<file path="src/rtl/spi_target_if.sv">
// SPI pin and host-side register bus of spi_target.
// The slave modport is the target's view; the master modport is the driver/host view.
interface spi_target_if;
  logic        sclk;
  logic        mosi;
  logic        _ss;
  logic        miso;
  logic        miso_oe;
  logic        selected;
  logic [7:0]  rx_data;
  logic        rx_valid;
  logic        rx_ack;
  logic        rx_overrun;
  logic [7:0]  tx_data;
  logic        tx_load;
  logic        tx_ready;
  logic        tx_underrun;
  logic        clr_flags;
  logic        crc_clr;
  logic [15:0] crc_out;

  modport slave (
    input  sclk, mosi, _ss, rx_ack, tx_data, tx_load, clr_flags, crc_clr,
    output miso, miso_oe, selected, rx_data, rx_valid, rx_overrun,
           tx_ready, tx_underrun, crc_out
  );

  modport master (
    output sclk, mosi, _ss, rx_ack, tx_data, tx_load, clr_flags, crc_clr,
    input  miso, miso_oe, selected, rx_data, rx_valid, rx_overrun,
           tx_ready, tx_underrun, crc_out
  );
endinterface

</file>
<file path="src/rtl/spi_target.sv">
// SPI mode-0 target: oversampled sclk/mosi/_ss, MSB-first RX/TX holding registers.
// Optional CRC-16/XMODEM over received bits is built when SPI_TARGET_CRC16_EN is defined.
module spi_target #(
  parameter int         SYNC_STAGES = 2,
  parameter logic [7:0] IDLE_FILL   = 8'hFF
) (
  input  logic         clk,
  input  logic         rst,
  spi_target_if.slave  bus
);

  typedef enum logic {S_IDLE, S_SHIFT} state_t;

  state_t r_state, w_state_nxt;

  logic [SYNC_STAGES-1:0] r_sclk_sync, r_mosi_sync, r_ss_sync;
  logic       r_sclk_prev, r_ss_prev;
  logic       w_sclk, w_mosi, w_ss;
  logic       w_sclk_rise, w_sclk_fall, w_ss_rise, w_ss_fall;
  logic       w_consume, w_sample, w_shift_out, w_abort, w_byte_done;
  logic [7:0] w_rx_byte, w_load_byte;

  logic [2:0] r_bit_cnt;
  logic [6:0] r_rx_shift;
  logic [6:0] r_tx_shift;
  logic [7:0] r_tx_hold;
  logic [7:0] r_rx_data;
  logic       r_miso, r_miso_oe, r_rx_valid, r_rx_overrun, r_tx_ready, r_tx_underrun;

  // Synchroniser stage: _ss resets to the deselected level so reset never looks like a select
  always_ff @(posedge clk or posedge rst) begin
    if (rst) begin
      r_sclk_sync <= '0;
      r_mosi_sync <= '0;
      r_ss_sync   <= '1;
      r_sclk_prev <= 1'b0;
      r_ss_prev   <= 1'b1;
    end else begin
      r_sclk_sync <= {r_sclk_sync[SYNC_STAGES-2:0], bus.sclk};
      r_mosi_sync <= {r_mosi_sync[SYNC_STAGES-2:0], bus.mosi};
      r_ss_sync   <= {r_ss_sync[SYNC_STAGES-2:0], bus._ss};
      r_sclk_prev <= w_sclk;
      r_ss_prev   <= w_ss;
    end
  end

  assign w_sclk      = r_sclk_sync[SYNC_STAGES-1];
  assign w_mosi      = r_mosi_sync[SYNC_STAGES-1];
  assign w_ss        = r_ss_sync[SYNC_STAGES-1];
  assign w_sclk_rise = w_sclk & ~r_sclk_prev;
  assign w_sclk_fall = ~w_sclk & r_sclk_prev;
  assign w_ss_rise   = w_ss & ~r_ss_prev;
  assign w_ss_fall   = ~w_ss & r_ss_prev;

  always_ff @(posedge clk or posedge rst) begin
    if (rst) r_state <= S_IDLE;
    else     r_state <= w_state_nxt;
  end

  always_comb begin
    w_state_nxt = r_state;
    w_consume   = 1'b0;
    w_sample    = 1'b0;
    w_shift_out = 1'b0;
    w_abort     = 1'b0;
    case (r_state)
      S_IDLE: begin
        if (w_ss_fall) begin
          w_state_nxt = S_SHIFT;
          w_consume   = 1'b1;
        end
      end
      S_SHIFT: begin
        if (w_ss_rise) begin
          w_state_nxt = S_IDLE;
          w_abort     = 1'b1;
        end else begin
          w_sample = w_sclk_rise;
          if (w_sclk_fall) begin
            if (r_bit_cnt == 3'd0) w_consume   = 1'b1;
            else                   w_shift_out = 1'b1;
          end
        end
      end
      default: w_state_nxt = S_IDLE;
    endcase
  end

  assign w_byte_done = w_sample & (r_bit_cnt == 3'd7);
  assign w_rx_byte   = {r_rx_shift, w_mosi};
  assign w_load_byte = r_tx_ready ? IDLE_FILL : r_tx_hold;

  // Shift stage: bit counter, RX/TX shifters and the miso pin register
  always_ff @(posedge clk or posedge rst) begin
    if (rst) begin
      r_bit_cnt  <= 3'd0;
      r_rx_shift <= 7'd0;
      r_tx_shift <= 7'd0;
      r_miso     <= 1'b1;
      r_miso_oe  <= 1'b0;
    end else if (w_abort) begin
      r_bit_cnt <= 3'd0;
      r_miso    <= 1'b1;
      r_miso_oe <= 1'b0;
    end else begin
      if (w_sample) begin
        r_rx_shift <= w_rx_byte[6:0];
        r_bit_cnt  <= r_bit_cnt + 3'd1;
      end
      if (w_consume) begin
        r_tx_shift <= w_load_byte[6:0];
        r_miso     <= w_load_byte[7];
        r_miso_oe  <= 1'b1;
      end else if (w_shift_out) begin
        r_tx_shift <= {r_tx_shift[5:0], 1'b0};
        r_miso     <= r_tx_shift[6];
      end
    end
  end

  // Holding registers and sticky flags; a set always beats clr_flags
  always_ff @(posedge clk or posedge rst) begin
    if (rst) begin
      r_rx_data     <= 8'd0;
      r_rx_valid    <= 1'b0;
      r_rx_overrun  <= 1'b0;
      r_tx_hold     <= 8'd0;
      r_tx_ready    <= 1'b1;
      r_tx_underrun <= 1'b0;
    end else begin
      if (w_byte_done) begin
        r_rx_data  <= w_rx_byte;
        r_rx_valid <= 1'b1;
      end else if (bus.rx_ack) begin
        r_rx_valid <= 1'b0;
      end
      if (w_byte_done && r_rx_valid && !bus.rx_ack) r_rx_overrun <= 1'b1;
      else if (bus.clr_flags)                       r_rx_overrun <= 1'b0;

      if (bus.tx_load && (r_tx_ready || w_consume)) begin
        r_tx_hold  <= bus.tx_data;
        r_tx_ready <= 1'b0;
      end else if (w_consume) begin
        r_tx_ready <= 1'b1;
      end
      if (w_consume && r_tx_ready) r_tx_underrun <= 1'b1;
      else if (bus.clr_flags)      r_tx_underrun <= 1'b0;
    end
  end

`ifdef SPI_TARGET_CRC16_EN
  logic [15:0] r_crc;

  function automatic logic [15:0] crc16_step(input logic [15:0] crc, input logic bit_in);
    logic fb;
    fb = crc[15] ^ bit_in;
    return {crc[14:0], 1'b0} ^ (fb ? 16'h1021 : 16'h0000);
  endfunction

  // CRC stage: every sampled bit counts, including those of aborted bytes
  always_ff @(posedge clk or posedge rst) begin
    if (rst)               r_crc <= 16'h0000;
    else if (bus.crc_clr)  r_crc <= 16'h0000;
    else if (w_sample)     r_crc <= crc16_step(r_crc, w_mosi);
  end

  assign bus.crc_out = r_crc;
`else
  assign bus.crc_out = 16'h0000;
`endif

  assign bus.miso        = r_miso;
  assign bus.miso_oe     = r_miso_oe;
  assign bus.selected    = ~w_ss;
  assign bus.rx_data     = r_rx_data;
  assign bus.rx_valid    = r_rx_valid;
  assign bus.rx_overrun  = r_rx_overrun;
  assign bus.tx_ready    = r_tx_ready;
  assign bus.tx_underrun = r_tx_underrun;

endmodule

</file>
<file path="src/flat_wrapper.sv">
// flat-port wrapper written by rule: the top's interface ports become plain ports
module spi_target_flat 
#(
  parameter int         SYNC_STAGES = 2,
  parameter logic [7:0] IDLE_FILL   = 8'hFF
)
  (clk, rst, bus_sclk, bus_mosi, bus__ss, bus_rx_ack, bus_tx_data, bus_tx_load, bus_clr_flags, bus_crc_clr, bus_miso, bus_miso_oe, bus_selected, bus_rx_data, bus_rx_valid, bus_rx_overrun, bus_tx_ready, bus_tx_underrun, bus_crc_out);
  spi_target_if bus_i ();
  input  logic clk;
  input  logic rst;
  input wire logic [$bits(bus_i.sclk)-1:0] bus_sclk;
  input wire logic [$bits(bus_i.mosi)-1:0] bus_mosi;
  input wire logic [$bits(bus_i._ss)-1:0] bus__ss;
  input wire logic [$bits(bus_i.rx_ack)-1:0] bus_rx_ack;
  input wire logic [$bits(bus_i.tx_data)-1:0] bus_tx_data;
  input wire logic [$bits(bus_i.tx_load)-1:0] bus_tx_load;
  input wire logic [$bits(bus_i.clr_flags)-1:0] bus_clr_flags;
  input wire logic [$bits(bus_i.crc_clr)-1:0] bus_crc_clr;
  output wire logic [$bits(bus_i.miso)-1:0] bus_miso;
  output wire logic [$bits(bus_i.miso_oe)-1:0] bus_miso_oe;
  output wire logic [$bits(bus_i.selected)-1:0] bus_selected;
  output wire logic [$bits(bus_i.rx_data)-1:0] bus_rx_data;
  output wire logic [$bits(bus_i.rx_valid)-1:0] bus_rx_valid;
  output wire logic [$bits(bus_i.rx_overrun)-1:0] bus_rx_overrun;
  output wire logic [$bits(bus_i.tx_ready)-1:0] bus_tx_ready;
  output wire logic [$bits(bus_i.tx_underrun)-1:0] bus_tx_underrun;
  output wire logic [$bits(bus_i.crc_out)-1:0] bus_crc_out;
  assign bus_i.sclk = bus_sclk;
  assign bus_i.mosi = bus_mosi;
  assign bus_i._ss = bus__ss;
  assign bus_i.rx_ack = bus_rx_ack;
  assign bus_i.tx_data = bus_tx_data;
  assign bus_i.tx_load = bus_tx_load;
  assign bus_i.clr_flags = bus_clr_flags;
  assign bus_i.crc_clr = bus_crc_clr;
  assign bus_miso = bus_i.miso;
  assign bus_miso_oe = bus_i.miso_oe;
  assign bus_selected = bus_i.selected;
  assign bus_rx_data = bus_i.rx_data;
  assign bus_rx_valid = bus_i.rx_valid;
  assign bus_rx_overrun = bus_i.rx_overrun;
  assign bus_tx_ready = bus_i.tx_ready;
  assign bus_tx_underrun = bus_i.tx_underrun;
  assign bus_crc_out = bus_i.crc_out;
  spi_target #(.SYNC_STAGES(SYNC_STAGES), .IDLE_FILL(IDLE_FILL)) u_core (.clk(clk), .rst(rst), .bus(bus_i));
endmodule
</file>
<file path="config.mk">
export PLATFORM = ihp-sg13g2
export DESIGN_NAME = spi_target_flat
export DESIGN_NICKNAME = d
export VERILOG_FILES = /design/src/rtl/spi_target_if.sv /design/src/rtl/spi_target.sv /design/src/flat_wrapper.sv
export SDC_FILE = /design/constraint.sdc
export NUM_CORES = 1
export LEC_CHECK = 0
export BUFFER_PORTS_ARGS = -buffer_cell sg13g2_buf_4
export CORE_MARGIN = 25
export CORE_UTILIZATION = 35
export CTS_BUF_LIST = sg13g2_buf_4
export DETAILED_ROUTE_END_ITERATION = 10
export PLACE_DENSITY = 0.68
export SLEW_MARGIN = 20
export SYNTH_ARGS = -nofsm -noshare
export SYNTH_HDL_FRONTEND = slang
export SYNTH_SLANG_ARGS = --single-unit
</file>
<file path="constraint.sdc">
create_clock -name clk -period 1.4 [get_ports clk]
set_input_delay 0.28 -clock clk [delete_from_list [all_inputs] [get_ports clk]]
set_output_delay 0.28 -clock clk [all_outputs]
set_load 0.005 [all_outputs]
</file>
# Word level (Yosys, flattened, before mapping)
# Cells that the tools add are included.
[totals]
register_bits = 48
in_bits = 17
output_inout_bits = 31
wordCells = 78
[op_classes]
n_addsub = 1
n_eq_ne = 1
n_mux = 31
bitwise_logic = 11
n_reduce_logical = 17
[op_table]
columns = ["operator", "n"]
rows = [
  ["$mux 1", 24],
  ["$mux 7", 2],
  ["$reduce_bool 2->1", 7],
  ["$mux 8", 1],
  ["$mux 3", 2],
  ["$not 1->1", 6],
  ["$and 1x1->1", 5],
  ["$logic_and 1x1->1", 4],
  ["$pmux 1 s2", 2],
  ["$reduce_and 2->1", 2],
  ["$add 3x1->3 const B", 1],
  ["$eq 3x3->1 const B", 1],
  ["$logic_not 3->1", 1],
  ["$reduce_bool 3->1", 1],
  ["$logic_not 1->1", 1],
  ["$logic_or 1x1->1", 1],
]

# Depth between registers and ports, before layout
# Gate-level depths: netlist of run 1.
[logic_depth]
word_depth = 8
depth_mapped = 7
ltp_nobuf = 5

# Worst setup path before layout of run 1
# No wires, ideal clock.
[synth_timing]
kind = "flip-flop to flip-flop"
startpoint = "register u_core.r_ss_sync[1]"
endpoint = "register u_core.r_rx_data[1], in the netlist u_core.bus.rx_data[1]"
arrival_time_ns = 0.820
t_required_ns = 1.278
path_slack_ns = 0.458
path_stages_with_launch = 6
n_path_buf = 1
cell_sequence = "dfrbpq_1 -> nor2b_1 -> nor3_2 -> and4_1 -> buf_8 -> mux2_1"
[synth_between]
elab_chain_cells = 4
[synth_rtl]
columns = ["element", "line_no", "text"]
rows = [
  ["from (decl)", "spi_target.sv:16", "logic [SYNC_STAGES-1:0] r_sclk_sync, r_mosi_sync, r_ss_sync;"],
  ["from (signal assigned)", "spi_target.sv:41", "r_ss_sync <= {r_ss_sync[SYNC_STAGES-2:0], bus._ss};"],
  ["$and 1x1->1", "spi_target.sv:52", "assign w_ss_rise = w_ss & ~r_ss_prev;"],
  ["$mux 1", "spi_target.sv:74", "if (w_ss_rise) begin"],
  ["$mux 1", "spi_target.sv:66", "case (r_state)"],
  ["$and 1x1->1", "spi_target.sv:89", "assign w_byte_done = w_sample & (r_bit_cnt == 3'd7);"],
  ["to (signal assigned)", "spi_target.sv:132", "r_rx_data <= w_rx_byte;"],
  ["to (decl)", "spi_target.sv:27", "logic [7:0] r_rx_data;"],
]
# No other way between the ends.
# A chain may end at the register's enable or synchronous reset.

# Worst setup path after layout of run 1
[layout_timing]
startpoint = "register u_core.r_ss_sync[1]"
endpoint = "register u_core.r_rx_data[3], in the netlist u_core.bus.rx_data[3]"
# The elaborated chain is that of the path after synthesis.

==> results of run 1 <==
[power breakdown]
part / switching [W] / total, W / internal [W]
combinational: 0.000229 / 0.000510 / 0.000281
sequential: 0.000130 / 0.00243 / 0.00230
clock: 0.000265 / 0.000501 / 0.000236
total: 0.000624 / 0.00344 / 0.00282
[metal layers]
metal   GRT usage  vias to the layer above  wire [µm]
Metal3     0.0640                        0       2880
Metal1          -                      683          -
Metal4          0                        0          0
Metal2     0.0631                      503       2420
Metal5          0                        -          0
[metrics by stage]
stage	worst slack (ps)	hold WS, ps	utilization	power, W
6_report	183	136	0.425	0.00344
5_1_grt	63.9	101	0.425	0.00361
4_1_cts	170	125	0.425	0.00348
3_5_place_dp	198	184	0.412	0.00297
3_3_place_gp	215	184	0.412	0.00296
2_1_floorplan	73.2	184	-	0.00283
[cell usage after synthesis (all sizes together)]
cell type,instances
o21ai,4
nand3b,1
nand3,2
xor2,1
a21o,1
a21oi,25
a221oi,1
nand2b,7
buf,23
xnor2,1
inv,15
and4,1
tielo,1
mux2,24
and2,1
nand2,4
nor2,10
or2,1
nor3,3
nor2b,1
dfrbpq,48
[flip-flops by register name, indices dropped and copies added (netlist names)]
signal                  count
u_core.r_ss_sync            2
u_core.r_mosi_sync          2
u_core.bus.miso_oe          1
u_core.bus.miso             1
u_core.r_bit_cnt            3
u_core.bus.tx_underrun      1
u_core.bus.tx_ready         1
u_core.bus.rx_data          8
u_core.r_tx_hold            8
u_core.bus.rx_valid         1
u_core.r_sclk_prev          1
u_core.r_rx_shift           7
u_core.bus.rx_overrun       1
u_core.r_state              1
u_core.r_tx_shift           7
u_core.r_ss_prev            1
u_core.r_sclk_sync          2
[final timing paths]
check | end | slack (ps) | depth (start not counted)
worst max-delay path | u_core.bus.rx_data[3] | 180 | 5
worst max register to register | u_core.bus.rx_data[3] | 180 | 5
worst min register to register | u_core.r_mosi_sync[1] | 200 | 0
min in group asynchronous | u_core.r_sclk_sync[0] | 370 | 2
max in group asynchronous | u_core.r_bit_cnt[2] | 660 | 4
worst min-delay path | u_core.r_sclk_sync[0] | 140 | 1
[layout make-up]
| cell class | instances | area (µm²) | share of cell area |
|---|---|---|---|
| flip-flops and latches | 48 | 2350 | 0.548 |
| multi-input cells | 88 | 1050 | 0.245 |
| repair buffers | 45 | 562 | 0.131 |
| clock buffers | 9 | 131 | 0.0304 |
| tie cells | 16 | 116 | 0.0270 |
| inverters | 15 | 81.6 | 0.0190 |
[worst max-delay path: stages, from the launching register on]
cell	delay, ps
dfrbpq_1	260
nor2b_1	90
nor3_2	170
and4_1	250
buf_2	160
mux2_1	180
[kinds of logic (layout without fill, tap and decap cells)]
| kind of cell | Yosys count | count (layout) | synth area share |
|---|---|---|---|
| XOR/XNOR | 2 | 2 | 0.00779 |
| buffers and inverters | 38 | 69 | 0.0848 |
| AND/OR/NAND/NOR | 31 | 31 | 0.0765 |
| flip-flops | 48 | 48 | 0.631 |
| other | 1 | 16 | 0.00195 |
| multiplexers | 24 | 24 | 0.117 |
| AO/OA/AOI/OAI | 31 | 31 | 0.0809 |
==> impl_metrics.csv, run 1 <==
group,metric,value,unit
outcome,status,"finished, final reports clean",
finish,n_fill_cell,612,
floorplan,die_area,0.0235,mm²
sta,setup_viol,0,
floorplan,std_cell_rows,26,
worst_setup_path,timing.rr.start,"u_core.r_ss_sync[1]",
sta,fin_skew,3.66,ps
cts,cts_hold_buf,0,
cts,tritoncts,"done",
worst_setup_path,setup.worst_path.end_class,"register",
cts,clkTransAtPathRegs,40,ps
worst_setup_path,startpoint_type,"register",
power,power.density,802,mW/mm²
synthesis,synth_top_area_cell,"dfrbpq_1",
grt,antenna_found_initial,0,
power,vdd_drop_max,5.28,mV
cts,clock-sinks,48,
worst_setup_path,worst-setup-path-type,"reg2reg",
worst_setup_path,crit_path_start,"u_core.r_ss_sync[1]",
synthesis,synth-seq-cells,48,
finish,drive_above_1_share,0.208,
synthesis,syn_area_per_cell,21.3,µm²
sta,hold_viol,0,
grt,grt_pass1_vias,1325,
sta,setup_tns,0,ps
finish,layout_commonest_cell,"dfrbpq_1",
floorplan,start_util,0.369,
finish,fin_cells,221,
finish,final_cell_mix,"48 x dfrbpq_1, 39 x buf_4, 24 x mux2_1",
synthesis,yosysWarnings,1,
floorplan,fp.dieW,153,µm
cts,cts_setup_buffers,0,
grt,grt_pass1_wl,7.95,mm
routing,num_vias,1186,
grt,grt_overflow,0,
hold_path,hp-class,"in2reg",
placement,gp_congestion,0.511,
synthesis,yosysSeqAreaShare,0.631,
floorplan,n_tap_cell,0,
grt,grt_max_degree,9,
finish,diodes,0,
sta,slew_violations,0,
synthesis,syn_inst,175,
sta,relSlewSlack,0.890,
cts,cts_made_buffers,9,
worst_setup_path,worstPathRequired,1520,ps
placement,hpwl,4.15,mm
cts,clockRootBuffer,"buf_4",
floorplan,coreArea,0.0101,mm²
cts,htree_levels,3,
worst_setup_path,cp_max_fo,8,
sta,tightest_slew,275,ps
floorplan,die_h,153,µm
routing,wl_per_cell,24.0,µm
sta,min_period_over_period,0.869,
finish,final_nets,240,
cts,cts_max_path_buffers,2,
synthesis,synth_area,0.00372,mm²
routing,remaining_drc_errors,0,
placement,placed_cells,212,
finish,areaGrowthSynthToFinish,15.2,%
sta,drv_fanout,0,
sta,rsz0062_at_grt,"false",
finish,design_area,0.00429,mm²
routing,drt_wl_total,5.30,mm
power,p_leak,386,nW
placement,port_buffers,30,
sta,fmax,0.822,GHz
synthesis,yosysTopAreaCellShare,0.631,
grt,grtUsageTotal,0.0320,
synthesis,yosys.cell_types.count,27,
flow_run,max-cap-violations,0,
worst_setup_path,arrival,1330,ps
routing,vias_per_cell,5.37,
routing,drt_iter0_drc,32,
cts,clk_latency,230,ps
cts,cts_resized,0,
sta,period_minus_slack,1220,ps
routing,dr.pass1.iters,3,
routing,ant_nets,0,
placement,post_dp_cell_area,0.00416,mm²
hold_path,hp-start,"bus_sclk",
floorplan,boundaryPins,48,
synthesis,synth_area_leaders,"dfrbpq_1 63%, mux2_1 12%, a21oi_1 5.6%",
(Power assumes the default switching activity.)
==> run 2, diff against run 1 <==
- clock period: 1.4 -> 1.6 ns (I/O delays scaled with it)
==> run 2 against run 1 <==
  * Critical path depth stayed put
  * Cell area fell by 0.38%
  * Final cell count unchanged
  * Sequential share of layout area rose by 0.21 points
  * Die area unchanged
  * Sequential cell count stayed put
  * Core utilization shrank 0.16 points
  * Routed wire length decreased by 0.40%
  * Combinational power fell by 13%
  * Clock skew is essentially flat
  * Global-route usage increased by 0.084 points
  * Total power shrank 12%
  * Largest cell class unchanged
==> impl_metrics.csv, run 2 (same netlist as run 1, synthesis figures left out) <==
group,metric,value,unit
finish,diodes,0,
finish,n_fill_cell,603,
finish,layout_commonest_cell,"dfrbpq_1",
placement,gp_congestion,0.511,
floorplan,die_area,0.0235,mm²
finish,final_cell_mix,"48 x dfrbpq_1, 39 x buf_4, 24 x mux2_1",
grt,grt_pass1_wl,8.26,mm
cts,cts_made_buffers,9,
cts,clkTransAtPathRegs,40,ps
sta,relSlewSlack,0.888,
power,p_switching,0.000553,W
worst_setup_path,crit_chain,"nor2b_1 -> nor3_2 -> and4_1 -> buf_1 -> mux2_1",
cts,clk_latency,230,ps
floorplan,fp.dieW,153,µm
sta,setup_viol,0,
power,clockPowerShare,0.148,
power,seqPwrFrac,0.706,
power,share_comb_of_total_power,0.147,
floorplan,boundaryPins,48,
cts,cts_setup_buffers,0,
worst_setup_path,max_stage_delay,260,ps
finish,design_area,0.00428,mm²
placement,port_buffers,30,
placement,placed_cells,212,
routing,remaining_drc_errors,0,
floorplan,coreArea,0.0101,mm²
flow_run,max-cap-violations,0,
power,intPower,0.00246,W
sta,drv_fanout,0,
finish,final_util,0.424,
finish,drive_above_1_share,0.204,
cts,cts_hold_buf,0,
floorplan,start_util,0.369,
grt,grtUsageTotal,0.0328,
sta,min_period_over_period,0.797,
worst_setup_path,startpoint_type,"register",
grt,grt_max_degree,9,
grt,antenna_found_initial,0,
sta,hold_viol,0,
sta,fmax,0.785,GHz
floorplan,std_cell_rows,26,
power,p_leak,388,nW
sta,rsz0062_at_grt,"false",
routing,drt_wl_total,5.28,mm
cts,clockRootBuffer,"buf_4",
routing,num_vias,1154,
floorplan,die_h,153,µm
power,power.density,705,mW/mm²
sta,period_minus_slack,1270,ps
outcome,status,"finished, final reports clean",
worst_setup_path,worst-setup-path-type,"reg2reg",
cts,tritoncts,"done",
sta,setup_tns,0,ps
routing,drt_iter0_drc,27,
routing,vias_per_cell,5.22,
power,vdd_drop_max,3.86,mV
finish,fin_cells,221,
power,total_power,0.00302,W
finish,areaGrowthSynthToFinish,14.8,%
cts,clock-sinks,48,
sta,tightest_slew,280,ps
floorplan,n_tap_cell,0,
placement,post_dp_cell_area,0.00415,mm²
sta,slew_violations,0,
routing,wl_per_cell,23.9,µm
placement,hpwl,4.28,mm
routing,ant_nets,0,
hold_path,hp-class,"in2reg",
finish,final_nets,240,
grt,grt_pass1_vias,1315,
worst_setup_path,cp_slowest_cell,"dfrbpq_1",
cts,htree_levels,3,
worst_setup_path,setup.worst_path.end_class,"register",
worst_setup_path,arrival,1390,ps
cts,cts_resized,0,
grt,grt_overflow,0,
cts,cts_max_path_buffers,2,
worst_setup_path,worstPathRequired,1720,ps
worst_setup_path,cp_max_fo,8,
power,p_sw_frac,0.183,
sta,fin_skew,3.27,ps
routing,dr.pass1.iters,3,
[run 2: cell types whose count changed in the layout (fill, tap and decap cells not counted)]
| cell | previous run | this run |
|---|---|---|
| buf_8 | 1 | 0 |
| buf_1 | 13 | 14 |
[run 2: worst paths after layout]
kind | endpoint | slack (ps) | start | cells past startpoint
min | u_core.r_sclk_sync[0] | 170 | bus_sclk | 1
max in group asynchronous | u_core.r_rx_shift[6] | 790 | rst | 4
max reg2reg | u_core.bus.rx_data[4] | 330 | u_core.r_ss_sync[1] | 5
max | u_core.bus.rx_data[4] | 330 | u_core.r_ss_sync[1] | 5
min in group asynchronous | u_core.r_ss_sync[0] | 370 | rst | 2
min reg2reg | u_core.r_sclk_sync[1] | 200 | u_core.r_sclk_sync[0] | 0
[run 2: power groups by stage]
stage | Combinational, W | Sequential (W) | Clock, W
after global placement | 0.000442 | 0.00215 | 0
after floorplan | 0.000360 | 0.00212 | 0
after CTS | 0.000448 | 0.00214 | 0.000460
after detailed placement | 0.000446 | 0.00216 | 0
final | 0.000443 | 0.00213 | 0.000446
after global routing | 0.000509 | 0.00216 | 0.000502
[run 2: worst max-delay path, delay by kind of cell (launching register included)]
| family | cells | cell delay, ps |
|---|---|---|
| buf+inv | 1 | 210 |
| flops | 1 | 260 |
| simple gates | 3 | 490 |
| mux | 1 | 200 |
[run 2: metal layers]
layer / routed length (µm) / global-route usage / part of all wire / vias to the layer above
Metal5: 0 / 0 / 0 / -
Metal4: 1 / 0 / 0.00019 / 0
Metal3: 2870 / 0.0652 / 0.54 / 2
Metal2: 2400 / 0.0654 / 0.45 / 469
Metal1: - / - / - / 683
[run 2: area by class of cell]
type                            count  area [µm²]  share of cell area
Clock buffer                        9         131              0.0305
Inverter                           15        81.6              0.0191
Multi-Input combinational cell     88        1050               0.246
Sequential cell                    48        2350               0.550
Tie cell                           16         116              0.0272
Timing Repair Buffer               45         546               0.128
[run 2: stage by stage]
stage | worst slack, ps | hold WS, ps
after global placement | 350 | 184
after CTS | 312 | 162
after detailed placement | 321 | 184
after floorplan | 233 | 184
after global routing | 200 | 143
final | 325 | 174
==> run 3, diff against run 2 <==
- ABC_AREA: default -> 1
- clock period: 1.6 -> 1.3 ns (I/O delays scaled with it)
==> run 3 against run 2 <==
  * First-iteration DRC count rose to 2.6 times the previous value
  * Global-route usage rose by 0.50 points
  * Routed wire length rose by 18%
  * Clock power rose by 23%
  * Via count rose by 27%
  * Highest routed layer unchanged
  * Final cell count rose by 28%
  * Synthesized cell count rose by 33%
  * Area after synthesis rose by 4.6%
  * Critical path type unchanged
  * Die area rose by 3.1%
  * Sequential cell count did not move
  * Largest cell class unchanged
  * Worst hold slack got worse by 57 ps
  * Total power rose by 28%
==> impl_metrics.csv, run 3 <==
group,metric,value,unit
worst_setup_path,max_stage_delay,250,ps
floorplan,die_area,0.0242,mm²
routing,drt_iter0_drc,69,
routing,drt_wl_total,6.24,mm
synthesis,yosys.cell_types.count,21,
sta,period_minus_slack,1120,ps
cts,clkTransAtPathRegs,40,ps
power,share_comb_of_total_power,0.171,
sta,setup_tns,0,ps
synthesis,syn_inst,233,
routing,dr.pass1.iters,4,
synthesis,synth-xor-area-share,0,
worst_setup_path,worstPathRequired,1410,ps
grt,antenna_found_initial,0,
power,seqPwrFrac,0.687,
power,power.density,859,mW/mm²
routing,wl_per_cell,22.1,µm
power,p_sw_frac,0.203,
finish,areaGrowthSynthToFinish,15.4,%
floorplan,n_tap_cell,0,
finish,final_util,0.421,
sta,relSlewSlack,0.867,
flow_run,max-cap-violations,0,
placement,placed_cells,274,
finish,layout_commonest_cell,"nand2_1",
sta,rsz0062_at_grt,"false",
sta,fin_skew,3.84,ps
worst_setup_path,cp_slowest_cell,"dfrbpq_1",
floorplan,start_util,0.365,
synthesis,synth-compound-area-share,0.0503,
worst_setup_path,cp_max_fo,8,
cts,htree_levels,3,
placement,gp_congestion,0.483,
cts,clk_latency,230,ps
sta,setup_viol,0,
worst_setup_path,worst_path_most_repeated_cell,"nand3_1",
worst_setup_path,crit_chain,"nand3_1 -> nand3_1 -> buf_1 -> nand3_1 -> nand2_1",
synthesis,yosysMostFrequentCell,"nand2_1",
power,p_switching,0.000784,W
routing,remaining_drc_errors,0,
sta,slew_violations,0,
floorplan,boundaryPins,48,
power,clockPowerShare,0.142,
grt,grtUsageTotal,0.0378,
finish,drive_above_1_share,0.198,
grt,grt_pass1_wl,10.1,mm
floorplan,coreArea,0.0107,mm²
outcome,status,"finished, final reports clean",
cts,cts_max_path_buffers,2,
finish,final_nets,302,
worst_setup_path,arrival,1230,ps
synthesis,synthMuxAreaShare,0,
power,intPower,0.00308,W
hold_path,hp-class,"in2reg",
floorplan,std_cell_rows,27,
placement,port_buffers,30,
worst_setup_path,worst-setup-path-type,"reg2reg",
routing,vias_per_cell,5.16,
sta,min_period_over_period,0.861,
synthesis,yosysSeqAreaShare,0.603,
synthesis,synth_area,0.00390,mm²
cts,clockRootBuffer,"buf_4",
finish,fin_cells,283,
synthesis,synth-seq-cells,48,
sta,tightest_slew,333,ps
routing,num_vias,1460,
routing,ant_nets,0,
grt,grt_max_degree,9,
sta,drv_fanout,0,
worst_setup_path,startpoint_type,"register",
synthesis,synth_flop_cell,"dfrbpq_1",
placement,hpwl,4.99,mm
power,p_leak,408,nW
grt,grt_pass1_vias,1614,
cts,tritoncts,"done",
synthesis,yosysWarnings,1,
synthesis,synth_top_area_cell,"dfrbpq_1",
worst_setup_path,setup.worst_path.end_class,"register",
synthesis,yosys.area_share.simple,0.243,
grt,grt_overflow,0,
floorplan,die_h,156,µm
finish,diodes,0,
floorplan,fp.dieW,156,µm
cts,cts_made_buffers,9,
synthesis,synth_common_cells,"56 x nand2_1, 48 x dfrbpq_1, 27 x nand3_1",
cts,clock-sinks,48,
finish,final_cell_mix,"56 x nand2_1, 48 x dfrbpq_1, 41 x buf_4",
cts,cts_resized,0,
synthesis,synth_comb_area_leader,"simple AND/OR/NAND/NOR gates",
synthesis,yosysTopAreaCellShare,0.603,
synthesis,syn_area_per_cell,16.7,µm²
cts,cts_setup_buffers,0,
synthesis,synth_area_leaders,"dfrbpq_1 60%, nand2_1 10%, nand3_1 6.3%",
power,vdd_drop_max,17.4,mV
cts,cts_hold_buf,0,
sta,hold_viol,0,
sta,fmax,0.894,GHz
run 3: changes by cell type after synthesis, moves of 14 or more:
cell	before	now
nand3_1	2	27
nand2_1	4	56
o21ai_1	4	18
a21oi_1	23	2
mux2_1	24	0
run 3: area by class of cell:
type	instances	area, µm²
timing repair buffer	51	608
fill	661	6180
multi-input combinational	135	1140
tie	16	116
clock buffer	9	131
inverter	24	147
sequential	48	2350
run 3: worst paths after layout:
kind	start	to	slack (ps)	cells after the start
worst max-delay path	u_core.r_ss_sync[1]	u_core.r_tx_hold[5]	180	5
worst min-delay path	bus_sclk	u_core.r_sclk_sync[0]	120	1
worst max register to register	u_core.r_ss_sync[1]	u_core.r_tx_hold[5]	180	5
worst min register to register	u_core.r_mosi_sync[0]	u_core.r_mosi_sync[1]	200	0
max in group asynchronous	rst	u_core.r_rx_shift[4]	630	4
min in group asynchronous	rst	u_core.bus.tx_ready	250	2
run 3: metrics by stage:
step / worst slack [ps] / total power [W] / hold WS, ps / instance area (µm²)
2_1_floorplan: 346 / 0.00313 / 184 / 4010
3_3_place_gp: 235 / 0.00332 / 184 / 4370
3_5_place_dp: 190 / 0.00335 / 184 / 4370
4_1_cts: 178 / 0.00390 / 104 / 4500
5_1_grt: 29.8 / 0.00408 / 82.4 / 4500
6_report: 181 / 0.00386 / 117 / 4500
run 3: cells by family after synthesis:
logic type,after synthesis
AO/OA/AOI/OAI,21
other,1
flip-flops,48
buffers and inverters,49
AND/OR/NAND/NOR,114
run 3: power groups by stage:
stage	clock network [W]	logic [W]	registers, W
floorplan	0	0.000485	0.00264
global placement	0	0.000654	0.00267
detailed placement	0	0.000668	0.00268
CTS	0.000573	0.000670	0.00266
global route	0.000631	0.000761	0.00269
finish	0.000548	0.000661	0.00265
run 3: critical path: cells and delay by family, from the launching register on:
| family | cells | cell delay (ps) |
|---|---|---|
| DFF | 1 | 250 |
| and+or+nand+nor | 4 | 570 |
| buffers and inverters | 1 | 180 |
run 3: per-layer routing:
metal	global-route usage	routed length [µm]
Metal2	0.0963	3510
Metal4	0	18
Metal5	0	0
Metal3	0.0590	2710
